===== src/rtl/gpio_pkg.sv =====
// Shared register map for the memory-mapped GPIO block.
package gpio_pkg;

   localparam logic [1:0] OFF_OUT  = 2'd0;
   localparam logic [1:0] OFF_IN   = 2'd1;
   localparam logic [1:0] OFF_FLAG = 2'd2;
   localparam logic [1:0] OFF_IEN  = 2'd3;

   localparam int WINDOW_WORDS = 4;
   localparam int WINDOW_BITS  = $clog2(WINDOW_WORDS);

endpackage


===== src/rtl/gpio_debounce.sv =====
// One input channel: synchroniser chain, stability counter and debounced bit,
// with single-cycle pulses on the edge where the debounced value flips.
module gpio_debounce #(
   parameter int SYNC_STAGES = 2,
   parameter int DB_CYCLES   = 4
) (
   input  logic clk,
   input  logic reset,
   input  logic i_pin,
   output logic o_stable,
   output logic o_rise,
   output logic o_fall
);

   localparam int              CW   = $clog2(DB_CYCLES + 1);
   localparam logic [CW-1:0]   LAST = CW'(DB_CYCLES - 1);

   logic [SYNC_STAGES-1:0] r_sync;
   logic [CW-1:0]          r_count;
   logic                   r_stable;
   logic                   w_sync;
   logic                   w_mismatch;
   logic                   w_flip;

   assign w_sync     = r_sync[SYNC_STAGES-1];
   assign w_mismatch = w_sync ^ r_stable;
   // The DB_CYCLES-th consecutive mismatch is the one seen while the count reads DB_CYCLES-1.
   assign w_flip     = w_mismatch && (r_count == LAST);

   always_ff @(posedge clk or negedge reset) begin
      if (!reset) begin
         r_sync   <= '0;
         r_count  <= '0;
         r_stable <= 1'b0;
      end else begin
         r_sync <= {r_sync[SYNC_STAGES-2:0], i_pin};
         if (w_flip) begin
            r_stable <= ~r_stable;
            r_count  <= '0;
         end else if (w_mismatch) begin
            r_count <= r_count + 1'b1;
         end else begin
            r_count <= '0;
         end
      end
   end

   assign o_stable = r_stable;
   assign o_rise   = w_flip & ~r_stable;
   assign o_fall   = w_flip &  r_stable;

endmodule


===== src/rtl/gpio_mmio.sv =====
// GPIO window on the data bus: OUT / IN / FLAG (W1C) / IEN registers, RAM pass-through.
// Define GPIO_FALL_EDGE_EN to make flags capture falling debounced edges as well.
module gpio_mmio
   import gpio_pkg::*;
#(
   parameter int DATA_W      = 32,
   parameter int ADDR_W      = 5,
   parameter int BASE        = 28,
   parameter int N_OUT       = 4,
   parameter int N_IN        = 6,
   parameter int SYNC_STAGES = 2,
   parameter int DB_CYCLES   = 4
) (
   input  logic              clk,
   input  logic              reset,
   input  logic [ADDR_W-1:0] addr,
   input  logic [DATA_W-1:0] wdata,
   input  logic              we,
   input  logic [DATA_W-1:0] rdata_mem,
   output logic [DATA_W-1:0] rdata,
   output logic              mem_we,
   input  logic [N_IN-1:0]   gpio_in,
   output logic [N_OUT-1:0]  gpio_out,
   output logic              irq
);

   localparam logic [ADDR_W-1:0] BASE_A = ADDR_W'(BASE);

   logic [N_OUT-1:0] r_out;
   logic [N_IN-1:0]  r_flag;
   logic [N_IN-1:0]  r_ien;

   logic             w_hit;
   logic [1:0]       w_off;
   logic             w_wr;
   logic [N_IN-1:0]  w_in;
   logic [N_IN-1:0]  w_rise;
   logic [N_IN-1:0]  w_fall;
   logic [N_IN-1:0]  w_set;
   logic [N_IN-1:0]  w_clr;
   logic             w_unused_ok;

   assign w_hit  = (addr[ADDR_W-1:WINDOW_BITS] == BASE_A[ADDR_W-1:WINDOW_BITS]);
   assign w_off  = addr[WINDOW_BITS-1:0];
   assign w_wr   = we & w_hit;
   assign mem_we = we & ~w_hit;

   for (genvar g = 0; g < N_IN; g++) begin : g_ch
      gpio_debounce #(
         .SYNC_STAGES (SYNC_STAGES),
         .DB_CYCLES   (DB_CYCLES)
      ) u_db (
         .clk      (clk),
         .reset    (reset),
         .i_pin    (gpio_in[g]),
         .o_stable (w_in[g]),
         .o_rise   (w_rise[g]),
         .o_fall   (w_fall[g])
      );
   end

`ifdef GPIO_FALL_EDGE_EN
   assign w_set = w_rise | w_fall;
`else
   assign w_set = w_rise;
`endif

   assign w_clr = (w_wr && (w_off == OFF_FLAG)) ? wdata[N_IN-1:0] : '0;

   always_ff @(posedge clk or negedge reset) begin
      if (!reset) begin
         r_out  <= '0;
         r_flag <= '0;
         r_ien  <= '0;
      end else begin
         if (w_wr && (w_off == OFF_OUT)) r_out <= wdata[N_OUT-1:0];
         if (w_wr && (w_off == OFF_IEN)) r_ien <= wdata[N_IN-1:0];
         // Clear first, then OR in new edges so a coinciding set survives the W1C.
         r_flag <= (r_flag & ~w_clr) | w_set;
      end
   end

   always_comb begin
      rdata = '0;
      if (w_hit) begin
         case (w_off)
            OFF_OUT:  rdata[N_OUT-1:0] = r_out;
            OFF_IN:   rdata[N_IN-1:0]  = w_in;
            OFF_FLAG: rdata[N_IN-1:0]  = r_flag;
            default:  rdata[N_IN-1:0]  = r_ien;
         endcase
      end else begin
         rdata = rdata_mem;
      end
   end

   assign gpio_out = r_out;
   assign irq      = |(r_flag & r_ien);

   assign w_unused_ok = &{1'b0, wdata, w_fall};

endmodule

===== config.mk =====
export PLATFORM = ihp-sg13g2
export DESIGN_NAME = gpio_mmio
export DESIGN_NICKNAME = d
export VERILOG_FILES = /design/src/rtl/gpio_pkg.sv /design/src/rtl/gpio_debounce.sv /design/src/rtl/gpio_mmio.sv
export SDC_FILE = /design/constraint.sdc
export NUM_CORES = 1
export LEC_CHECK = 0
export ABC_AREA = 1
export BUFFER_PORTS_ARGS = -buffer_cell sg13g2_buf_1
export CORE_AREA = 18 18 115 118
export CTS_CLUSTER_DIAMETER = 100
export CTS_CLUSTER_SIZE = 5
export DETAILED_ROUTE_END_ITERATION = 16
export DIE_AREA = 0 0 133 136
export PLACE_DENSITY = 0.8
export REMOVE_ABC_BUFFERS = 1
export SLEW_MARGIN = 20
export SYNTH_ARGS = -nofsm -noshare
export SYNTH_HDL_FRONTEND = slang
export SYNTH_SLANG_ARGS = --single-unit

===== constraint.sdc =====
create_clock -name clk -period 0.8 [get_ports clk]
set_input_delay 0.08 -clock clk [delete_from_list [all_inputs] [get_ports clk]]
set_output_delay 0.08 -clock clk [all_outputs]
set_load 0.01 [all_outputs]

# ---- Word-level counts from Yosys, hierarchy flattened
# Cells that the tools add are included.
dict set report classes {
  eq_ne 10
  addsub 6
  muxes 17
  n_reduce_logical 11
  bitwise_logic 25
}
# op n
set ops {}
lappend ops {{3-bit two-way mux} 12}
lappend ops {{26-bit two-way mux} 1}
lappend ops {{3-bit by 1-bit adder with 3-bit output, second input constant} 6}
lappend ops {{3-bit by 2-bit == test with 1-bit output, second input constant} 6}
lappend ops {{6-bit bitwise AND} 2}
lappend ops {{6-bit two-way mux} 2}
lappend ops {{4-bit one-hot mux with 3 select lines} 1}
lappend ops {{1-bit logical AND} 9}
lappend ops {{1-bit bitwise AND} 8}
lappend ops {{1-bit NOT} 7}
lappend ops {{6-bit NOT} 1}
lappend ops {{6-bit bitwise OR} 1}
lappend ops {{2-bit one-hot mux with 3 select lines} 1}
lappend ops {{6-bit OR reduction} 1}
lappend ops {{1-bit XOR} 6}
lappend ops {{2-bit == test, second input constant} 2}
lappend ops {{3-bit == test, second input constant} 1}
lappend ops {{2-bit by 1-bit == test with 1-bit output, second input constant} 1}
lappend ops {{2-bit logical NOT} 1}
dict set report word_totals {
  inputBits 78
  reg_bits 52
  elab_cells 90
}

# ---- Longest topological paths before layout
# Gate-level depths: netlist of run 1.
dict set report depth {
  depth_word 7
  mapped_depth 7
  ltp_nobuf 6
}

# ---- Cells and area by module
# From an unflattened synthesis of run 1, not the netlist that was laid out.
dict set report hier_totals {
  hier_cells 305
  area_unflattened_um2 4672.0
}
# module instances seq_area_each_um2 area_each_um2 cells_each
set modules_own_cells {}
lappend modules_own_cells {gpio_debounce 6 293.9 439.1 23}
lappend modules_own_cells {gpio_mmio 1 783.8 2037.5 167}

# ---- Worst setup path after synthesis of run 1
# No wires, ideal clock.
dict set report synth_timing {
  kind {input-to-reg}
  start {in addr[4]}
  end {reg r_ien[2]}
  stages 6
  slack_ns 0.123
  t_required_ns 0.674
  setup_ns 0.126
  n_path_buf 2
  arrival_ns 0.551
  cell_sequence {nand3_1 > buf_4 > nor3_2 > buf_8 > nand2_1 > o21ai_1}
}
dict set report synth_between {
  elab_chain_cells 3
}
# item line
set synth_rtl {}
lappend synth_rtl {{from (decl)} gpio_mmio.sv:16} ;# input logic [ADDR_W-1:0] addr,
lappend synth_rtl {{3-bit == test} gpio_mmio.sv:43} ;# assign w_hit = (addr[ADDR_W-1:WINDOW_BITS] == BASE_A[ADDR_W-1:WINDOW_BITS]);
lappend synth_rtl {{1-bit bitwise AND} gpio_mmio.sv:45} ;# assign w_wr = we & w_hit;
lappend synth_rtl {{1-bit logical AND} gpio_mmio.sv:77} ;# if (w_wr && (w_off == OFF_IEN)) r_ien <= wdata[N_IN-1:0];
lappend synth_rtl {{to (signal assigned)} gpio_mmio.sv:77}
lappend synth_rtl {{to (decl)} gpio_mmio.sv:31} ;# logic [N_IN-1:0] r_ien;
# No other way between the ends.
# A chain may end at the register's enable or synchronous reset.

# ---- Worst setup path in the final report of run 1
dict set report layout_timing {
  start {reg r_ien[3]}
  end {out irq}
}
dict set report layout_between {
  elab_chain_cells 2
}
# item line
set layout_rtl {}
lappend layout_rtl {{6-bit bitwise AND} gpio_mmio.sv:98} ;# assign irq = |(r_flag & r_ien);
lappend layout_rtl {{6-bit OR reduction} gpio_mmio.sv:98}
lappend layout_rtl {{to (decl)} gpio_mmio.sv:24} ;# output logic irq
# No other way between the ends.

==> results of run 1 <==
[logic make-up after synthesis]
group	synth area share, %
AO/OA/AOI/OAI	5.74
XOR/XNOR	1.97
buffers and inverters	6.89
flip-flops	57.6
AND/OR/NAND/NOR	27.8
[power breakdown]
| group | switching (uW) | internal [uW] |
|---|---|---|
| clock | 552 | 430 |
| combinational | 707 | 599 |
| sequential | 287 | 4390 |
[synth_stat cells (all sizes together)]
cell type  count
nand2b         1
o21ai         18
a21oi          6
a22oi          2
nor2          28
nand4          6
nand3         11
inv           41
buf            6
xor2           6
dfrbpq        52
nor3          15
a221oi         1
nand2         60
nor2b         28
[worst max-delay path, delay by kind of cell, from the launching register on]
family	cells	cell delay, ns
AOI/OAI and AO/OA	1	0.09
buffers and inverters	1	0.10
DFF	1	0.20
and+or+nand+nor	3	0.20
[flip-flops by register name, indices dropped and copies added (netlist names)]
| register | cells |
|---|---|
| g_ch.u_db.r_count | 18 |
| gpio_out | 4 |
| r_ien | 6 |
| g_ch.u_db.r_sync | 12 |
| r_flag | 6 |
| g_ch.u_db.o_stable | 6 |
[cell type report]
class | count | area share, %
flip-flops and latches | 52 | 43.7
multi-input cells | 182 | 27.6
repair buffers | 149 | 22.1
clock buffers | 9 | 2.22
inverters | 41 | 4.03
clock inverters | 4 | 0.370
[per-layer routing]
metal / vias up / wire [um] / GRT usage (%)
Metal5: - / 0 / 0
Metal4: 0 / 245 / 0.569
Metal3: 51 / 4510 / 11.2
Metal2: 1011 / 4700 / 17.7
Metal1: 1234 / - / -
[how the worst max path moves through the flow]
stage	from	end	slack, ns
after detailed placement	addr[2]	rdata[15]	-0.07
after global placement	addr[2]	rdata[17]	-0.04
after CTS	r_flag[1]	irq	-0.10
after floorplan	addr[4]	rdata[1]	-0.06
final	r_ien[3]	irq	-0.10
after global routing	r_ien[3]	irq	-0.19
[timing repair]
item                                    4_1_cts  5_1_grt
gates cloned                                  0        0
endpoints found under the setup margin       25       26
hold endpoints to repair                      6        0
gates resized for setup                      28       18
setup buffers                                 9        7
hold buffers                                  6        0
pin swaps                                    10        8
[through the flow]
stage | instances | setup TNS [ns] | power [uW]
finish | 437 | -0.411 | 6970
global route | 437 | -0.914 | 7300
CTS | 430 | -0.414 | 6910
detailed placement | 402 | -1.05 | 5790
global placement | 402 | -0.428 | 5700
floorplan | 275 | -0.585 | 5310
==> summary.txt, run 1 <==
Synthesis
  – Top cells by area in the synthesized netlist: sg13g2_dfrbpq_1 58%, sg13g2_nand2_1 9.8%, sg13g2_nor2b_1 5.7%
  – Count of warnings emitted by yosys: 1
  – Cell area after technology mapping: 4420 um2
  – Cell accounting for the most synthesized area: sg13g2_dfrbpq_1
  – Syn Inst Count: 281
  – Synthesized area per cell: 15.7 um2
  – Sequential element share of the synthesized area: 57.6%
  – Number of synthesized register bits: 52
  – Area fraction of the dominant cell type after synthesis: 57.6%
  – Count of unique library cells instantiated by Yosys: 20

GRT
  – Largest net degree at the start of global routing: 9
  – Number of global-route vias before repair: 2,134
  – Overall overflow remaining after global route: 0
  – Antenna violations before repair: 0
  – First-pass GRT wire length: 13,900 um
  – Overall global routing resource usage: 7.14%

Final layout
  – Most frequent cells in the layout: 110 x sg13g2_buf_1, 54 x sg13g2_nand2_1, 43 x sg13g2_inv_1, 38 x sg13g2_dfrbpq_1
  – Most common cell after layout, fill and taps aside: sg13g2_buf_1
  – Multi-input gate area: 1620 um2
  – Layout net count: 513
  – Layout filler cell count: 511
  – Layout Utilization: 62.1%
  – Layout cell share with drive strength beyond 1: 17.4%
  – Ant. Diodes: 0
  – Area growth from synthesis to layout: 33.2%
  – Post-layout instance area: 5890 um2
  – Reg area: 2570 um2

Clock network
  – Clock tree from TritonCTS: built
  – Reg clk slew, reported paths: 0.05 ns
  – Buffers from clock root to sink, at most: 2
  – CTS root buffer: sg13g2_buf_4
  – Num Clock Sinks: 52
  – Insertion delay to the later sink of the worst-skew pair: 0.24 ns
  – TritonCTS Buffers: 9
  – H-tree depth: 3

Critical path
  – Endpoint type of the worst setup path: output port
  – Worst reg-to-reg setup slack: 0.06 ns
  – Maximum fanout encountered on the critical timing path: 3
  – Cell at the slowest stage of the critical path: sg13g2_dfrbpq_2
  – Kind of launch point of the worst setup path: register
  – Arrival time at the worst endpoint: 0.82 ns
  – Crit path cell chain: nand2_2, nand2_2, a221oi_1, nand2b_1, buf_2
  – WP data required: 0.72 ns
  – Type of the worst setup path: register to output port
  – Startpoint of the most critical register-to-register path: g_ch[5].u_db.o_stable
  – Worst Reg2Reg Path Length in Cells: 4
  – Worst path max stage delay: 0.20 ns
  – CP most frequent cell: sg13g2_nand2_2
  – Endpoint of the worst register-to-register path: g_ch[5].u_db.r_count[1]

Timing
  – Count of final hold-check violations: 0
  – Transition time at the pin with the least slew margin: 0.153 ns
  – FMAX: 1110 MHz
  – Post-route minimum period: 0.905 ns
  – Finish-stage setup viols: 5
  – Max-Slew Margin vs Limit: 93.9%
  – Setup repair after global routing missed its margin: true
  – Final Skew: 0.00282 ns
  – Ratio of final minimum period to clock period: 113%
  – Max-fanout violation count: 0
  – Worst-case hold slack: 0.0289 ns
  – Number of max-slew violations in the final report: 0
  – Setup slack after layout: -0.105 ns

Floorplan
  – Total number of tap cells: 0
  – I/O pin count: 116
  – Placeable core region: 9480 um2
  – DIE WIDTH: 133 um
  – Chip Height: 136 um
  – Initial standard-cell utilization of the core: 46.6%
  – Area enclosed by the die boundary: 18,100 um2
  – Std-Cell Rows: 26

Min path
  – Min-delay worst type: primary input to register
  – Launch point of the worst hold path: wdata[4]
  – Worst Hold End: r_ien[4]
  – Worst hold path cell count: 3

Outcome
  – Violated checks: negative setup slack
  – Status: finished with violations

Routing
  – Detailed router's first-iteration violation count: 120
  – Total wire length after detailed routing: 9460 um
  – Number of routed nets with antenna violations: 0
  – Via/cell ratio: 5.25
  – Iteration count of the initial detailed-routing pass: 4
  – Post-route DRC: 0
  – Wire per inst: 21.6 um
  – Vias after detailed routing: 2,296

Pwr
  – Leak pwr: 0.258 uW
  – Power density relative to cell area: 1180 nW/um2
  – Worst vdd rail ir drop: 12.2 mV

Run
  – # Max-Cap Violations: 0

Placed design
  – Half-perimeter wire length after detailed placement: 7410 um
  – Routability-driven placement congestion ratio: 0.533
  – Cell area reported after detailed placement: 5400 um2
  – Port Buffer Count: 89
  – Worst slack, placed: -0.0746 ns
(Power assumes the default switching activity.)
==> run 2: changes to the inputs <==
REMOVE_ABC_BUFFERS = not set   (was 1)
==> run 2 against run 1 <==
The flow still finishes with violations (negative setup slack). Wire length grew 2.9%. Non-clock buffer count shrank 4. Global-route usage grew 0.27 points. Fmax shrank 0.28%. Clock skew grew 0.0026 ns. Sequential cell count is the same. Sequential share of layout area shrank 0.74 points. Largest cell class unchanged. Largest power group unchanged.
==> summary.txt, run 2 (synthesis results as in run 1) <==
Critical path
  – Worst Reg2Reg Path Length in Cells: 4
  – Maximum fanout encountered on the critical timing path: 2
  – Endpoint type of the worst setup path: output port
  – Total buffers and inverters traversed by the critical path: 1
  – Crit-path leading delay family: flip-flops
  – Kind of launch point of the worst setup path: register
  – Startpoint of the most critical register-to-register path: g_ch[0].u_db.o_stable
  – Type of the worst setup path: register to output port
  – CP most frequent cell: sg13g2_nand2_2
  – WP data required: 0.72 ns
  – Worst path max stage delay: 0.20 ns
  – Arrival time at the worst endpoint: 0.83 ns
  – Crit path cell chain: nand2_2, nand2_2, a221oi_1, nand2b_1, buf_2
  – Endpoint of the worst register-to-register path: g_ch[0].u_db.r_count[0]
  – Worst reg-to-reg setup slack: 0.08 ns
  – Cell at the slowest stage of the critical path: sg13g2_dfrbpq_2

Routing
  – Number of routed nets with antenna violations: 0
  – Iteration count of the initial detailed-routing pass: 4
  – Vias after detailed routing: 2,321
  – Total wire length after detailed routing: 9730 um
  – Detailed router's first-iteration violation count: 216
  – Post-route DRC: 0
  – Wire per inst: 22.5 um
  – Via/cell ratio: 5.36

Placed design
  – Worst slack, placed: -0.0531 ns
  – Half-perimeter wire length after detailed placement: 7740 um
  – Port Buffer Count: 89
  – Routability-driven placement congestion ratio: 0.548

Clock network
  – Reg clk slew, reported paths: 0.05 ns
  – H-tree depth: 3
  – Num Clock Sinks: 52
  – Insertion delay to the later sink of the worst-skew pair: 0.23 ns
  – TritonCTS Buffers: 9
  – Clock tree from TritonCTS: built
  – CTS root buffer: sg13g2_buf_4
  – Buffers from clock root to sink, at most: 2

Timing
  – Transition time at the pin with the least slew margin: 0.148 ns
  – Max-fanout violation count: 0
  – Post-route minimum period: 0.907 ns
  – FMAX: 1100 MHz
  – Setup slack after layout: -0.107 ns
  – Max-Slew Margin vs Limit: 94.1%
  – Number of max-slew violations in the final report: 0
  – Setup repair after global routing missed its margin: true
  – Count of final hold-check violations: 0
  – Final Skew: 0.00542 ns
  – Finish-stage setup viols: 6
  – Ratio of final minimum period to clock period: 113%

Floorplan
  – Placeable core region: 9480 um2
  – Area enclosed by the die boundary: 18,100 um2
  – I/O pin count: 116
  – Chip Height: 136 um
  – Std-Cell Rows: 26
  – Initial standard-cell utilization of the core: 46.6%
  – Total number of tap cells: 0
  – DIE WIDTH: 133 um

Pwr
  – Total design power: 7020 uW
  – Worst vdd rail ir drop: 16.2 mV
  – Power density relative to cell area: 1170 nW/um2
  – Leak pwr: 0.260 uW

Final layout
  – Ant. Diodes: 0
  – Layout filler cell count: 472
  – Area growth from synthesis to layout: 35.8%
  – Most frequent cells in the layout: 103 x sg13g2_buf_1, 53 x sg13g2_nand2_1, 43 x sg13g2_inv_1, 35 x sg13g2_dfrbpq_1, 26 x sg13g2_nor2b_1
  – Most common cell after layout, fill and taps aside: sg13g2_buf_1
  – Largest registers: g_ch.u_db.r_count (18), g_ch.u_db.r_sync (12)
  – Layout net count: 509
  – Layout cell share with drive strength beyond 1: 18.9%
  – Flip-flop count of the largest register, all copies and words added: 18
  – Most flops, register: g_ch.u_db.r_count

GRT
  – Number of global-route vias before repair: 2,209
  – First-pass GRT wire length: 14,400 um
  – Antenna violations before repair: 0
  – Largest net degree at the start of global routing: 9
  – Overall overflow remaining after global route: 0
  – Overall global routing resource usage: 7.41%

Outcome
  – Status: finished with violations
  – Violated checks: negative setup slack

Synthesis
  – Post-synthesis net count: 359

Min path
  – Worst hold path cell count: 3
  – Launch point of the worst hold path: wdata[5]
  – Worst Hold End: r_ien[5]
  – Min-delay worst type: primary input to register

Run
  – # Max-Cap Violations: 0
run 2: cell types whose count changed in the layout (fill, tap and decap cells not counted), sizes merged:
| cell | change |
|---|---|
| buf | -5 |
| dlygate4sd3 | +1 |
run 2: cell type report:
| cell class | instances | area, um2 | share of cell area [%] |
|---|---|---|---|
| Clock buffer | 9 | 131 | 2.18 |
| Clock inverter | 4 | 21.8 | 0.363 |
| Inverter | 41 | 238 | 3.96 |
| Multi-Input combinational cell | 182 | 1630 | 27.1 |
| Sequential cell | 52 | 2580 | 42.9 |
| Timing Repair Buffer | 145 | 1410 | 23.5 |
run 2: per-layer routing:
metal	global-route usage, %	up-vias	routed length (um)
Metal4	0.108	0	530
Metal5	0	-	0
Metal1	-	1232	-
Metal3	11.1	81	4390
Metal2	19.6	1008	4810
run 2: how the worst max path moves through the flow:
| stage | from | endpoint | slack (ns) | depth (start not counted) |
|---|---|---|---|---|
| floorplan | addr[4] | r_ien[2] | 0.12 | 6 |
| global placement | addr[2] | rdata[2] | -0.04 | 8 |
| detailed placement | addr[2] | rdata[1] | -0.05 | 8 |
| CTS | r_flag[3] | irq | -0.13 | 5 |
| global route | r_flag[3] | rdata[3] | -0.19 | 6 |
| finish | r_flag[3] | irq | -0.11 | 5 |
run 2: worst min-delay path, stage by stage:
cell and delay [ns]:
sg13g2_buf_1 0.06, sg13g2_nand2_1 0.04, sg13g2_o21ai_1 0.04
run 2: power by group:
group          internal (uW)  switching (uW)
Combinational            644             704
Sequential              4400             303
Clock                    429             532
Total                   5480            1540
run 2: through the flow:
step / util (%) / hold WS (ns) / std cells / area [um2] / TNS [ns]
floorplan: - / 0.112 / 281 / 4420 / 0
global placement: 57.8 / 0.164 / 397 / 5480 / -0.598
detailed placement: 57.8 / 0.164 / 397 / 5480 / -0.921
CTS: 61.8 / 0.00137 / 424 / 5860 / -0.512
global route: 63.3 / 0.00615 / 433 / 6010 / -1.02
finish: 63.3 / 0.0238 / 433 / 6010 / -0.399
run 2: what timing repair did:
| item | in CTS | in global routing |
|---|---|---|
| pin swaps | 12 | 7 |
| hold buffers | 6 | 1 |
| resized for setup | 30 | 20 |
| setup endpoints to repair | 22 | 23 |
| setup buffers | 8 | 8 |
| gates cloned | 0 | 0 |
| endpoints found under the hold margin | 6 | 1 |
==> run 3: changes to the inputs <==
CORE_AREA = 18 18 114 117   (was 18 18 115 118)
DIE_AREA = 0 0 132 135   (was 0 0 133 136)
PLACE_DENSITY = 0.81   (was 0.8)
==> run 3 against run 2 <==
The flow still finishes with violations (negative setup slack). Final cell count decreased by 2.3%. Combinational power decreased by 11%. Hold slack improved by 0.0036 ns. Largest cell class unchanged. Highest routed layer unchanged.
==> summary.txt, run 3 (synthesis results as in run 1) <==
Final layout
  – Flip-flop count of the largest register, all copies and words added: 18
  – Reg area: 2580 um2
  – Largest registers: g_ch.u_db.r_count (18), g_ch.u_db.r_sync (12)
  – Most common cell after layout, fill and taps aside: sg13g2_buf_1
  – Layout filler cell count: 462
  – Most frequent cells in the layout: 94 x sg13g2_buf_1, 53 x sg13g2_nand2_1, 43 x sg13g2_inv_1, 35 x sg13g2_dfrbpq_1, 26 x sg13g2_buf_2
  – Layout net count: 499
  – Most flops, register: g_ch.u_db.r_count
  – Layout cell share with drive strength beyond 1: 18.9%
  – Area growth from synthesis to layout: 31.3%
  – Multi-input gate area: 1620 um2
  – Post-layout instance area: 5800 um2
  – Ant. Diodes: 0

Critical path
  – Start point of the critical path: r_ien[1]
  – Arrival time at the worst endpoint: 0.81 ns
  – Maximum fanout encountered on the critical timing path: 2
  – Cell at the slowest stage of the critical path: sg13g2_dfrbpq_2
  – Total buffers and inverters traversed by the critical path: 1
  – Crit path cell chain: nand2_2, nand2_2, a221oi_1, nand2b_1, buf_2
  – Type of the worst setup path: register to output port
  – Endpoint type of the worst setup path: output port
  – Kind of launch point of the worst setup path: register
  – Crit-path leading delay family: flip-flops
  – WP data required: 0.72 ns
  – Worst path max stage delay: 0.20 ns
  – CP most frequent cell: sg13g2_nand2_2
  – Startpoint of the most critical register-to-register path: g_ch[0].u_db.o_stable

Timing
  – Number of max-slew violations in the final report: 0
  – Setup slack after layout: -0.0876 ns
  – Worst-case hold slack: 0.0274 ns
  – Ratio of final minimum period to clock period: 111%
  – Transition time at the pin with the least slew margin: 0.137 ns
  – Max-fanout violation count: 0
  – Setup repair after global routing missed its margin: true
  – Count of final hold-check violations: 0
  – Max-Slew Margin vs Limit: 94.5%
  – FMAX: 1130 MHz
  – Final Skew: 0.00276 ns
  – Finish-stage setup viols: 5
  – Post-route minimum period: 0.888 ns

GRT
  – Number of global-route vias before repair: 2,153
  – Overall global routing resource usage: 6.84%
  – Overall overflow remaining after global route: 0
  – Antenna violations before repair: 0
  – Largest net degree at the start of global routing: 9
  – First-pass GRT wire length: 13,500 um

Run
  – # Max-Cap Violations: 0

Placed design
  – Routability-driven placement congestion ratio: 0.594
  – Half-perimeter wire length after detailed placement: 7300 um
  – Cell area reported after detailed placement: 5340 um2
  – Port Buffer Count: 89
  – Worst slack, placed: -0.0542 ns

Routing
  – Wire per inst: 21.2 um
  – Vias after detailed routing: 2,164
  – Routed wl Metal3: 4200 um
  – Iteration count of the initial detailed-routing pass: 4
  – Post-route DRC: 0
  – Total wire length after detailed routing: 8980 um
  – Number of routed nets with antenna violations: 0
  – Wire length the detailed router placed on Metal2: 4560 um
  – Metal4 layer wire length in the routed design: 218 um
  – Detailed router's first-iteration violation count: 105
  – Via/cell ratio: 5.12

Min path
  – Min-delay worst type: primary input to register
  – Launch point of the worst hold path: wdata[4]

Floorplan
  – Chip Height: 135 um
  – I/O pin count: 116
  – DIE WIDTH: 132 um
  – Total number of tap cells: 0
  – Std-Cell Rows: 25
  – Placeable core region: 9030 um2
  – Initial standard-cell utilization of the core: 49.0%
  – Area enclosed by the die boundary: 17,800 um2

Synthesis
  – Post-synthesis net count: 359

Clock network
  – Buffers from clock root to sink, at most: 2
  – TritonCTS Buffers: 9
  – Reg clk slew, reported paths: 0.05 ns
  – Insertion delay to the later sink of the worst-skew pair: 0.23 ns
  – CTS root buffer: sg13g2_buf_4
  – Num Clock Sinks: 52
  – H-tree depth: 3
  – Clock tree from TritonCTS: built

Pwr
  – Total design power: 6880 uW
  – Power density relative to cell area: 1180 nW/um2
  – Worst vdd rail ir drop: 26.9 mV
  – Leak pwr: 0.238 uW

Outcome
  – Status: finished with violations
  – Violated checks: negative setup slack
==> run 3: changes by cell type in the layout (fill, tap and decap cells not counted), sizes merged <==
cell	delta
dlygate4sd3	-1
buf	-9
==> run 3: worst paths after layout <==
path,endpoint,slack (ns),depth (start not counted)
setup / recovery,irq,-0.09,5
hold / removal,r_ien[4],0.03,3
setup reg to reg,g_ch[0].u_db.r_count[2],0.11,4
hold reg to reg,g_ch[0].u_db.r_sync[1],0.20,0
max in group asynchronous,g_ch[5].u_db.r_count[0],0.46,3
min in group asynchronous,g_ch[5].u_db.r_sync[0],0.15,2
==> run 3: metal layers <==
layer	global-route usage, %	vias up	part of all wire (%)
Metal5	0	-	0
Metal4	0	0	2.4
Metal3	11.2	39	47
Metal2	17.0	922	51
Metal1	-	1203	-
==> run 3: area by class of cell <==
cell class,instances,area share [%]
clock buffer,9,2.25
inverter,41,4.10
multi-input combinational,182,27.9
timing repair buffer,135,21.0
sequential,52,44.4
clock inverter,4,0.375
==> run 3: through the flow <==
step,std cells,util (%),setup TNS [ns]
2_1_floorplan,281,-,0
6_report,423,64.3,-0.265
5_1_grt,423,64.3,-0.712
3_5_place_dp,393,59.2,-1.15
4_1_cts,418,63.3,-0.321
3_3_place_gp,393,59.2,-0.451
==> run 3: repair_timing <==
| item | 4_1_cts | 5_1_grt |
|---|---|---|
| gates resized for setup | 32 | 18 |
| setup buffers | 6 | 5 |
| endpoints found under the hold margin | 6 | 0 |
| hold buffers | 6 | 0 |
| setup endpoints to repair | 28 | 15 |
| pin swaps | 6 | 6 |
==> run 3: power by group <==
part | switching, uW | internal [uW]
registers | 309 | 4400
logic | 638 | 565
clock network | 531 | 430
==> run 3: tightest hold or removal path: stages <==
cell and delay (ns):
sg13g2_buf_1 0.07, sg13g2_nand2_1 0.04, sg13g2_o21ai_1 0.04
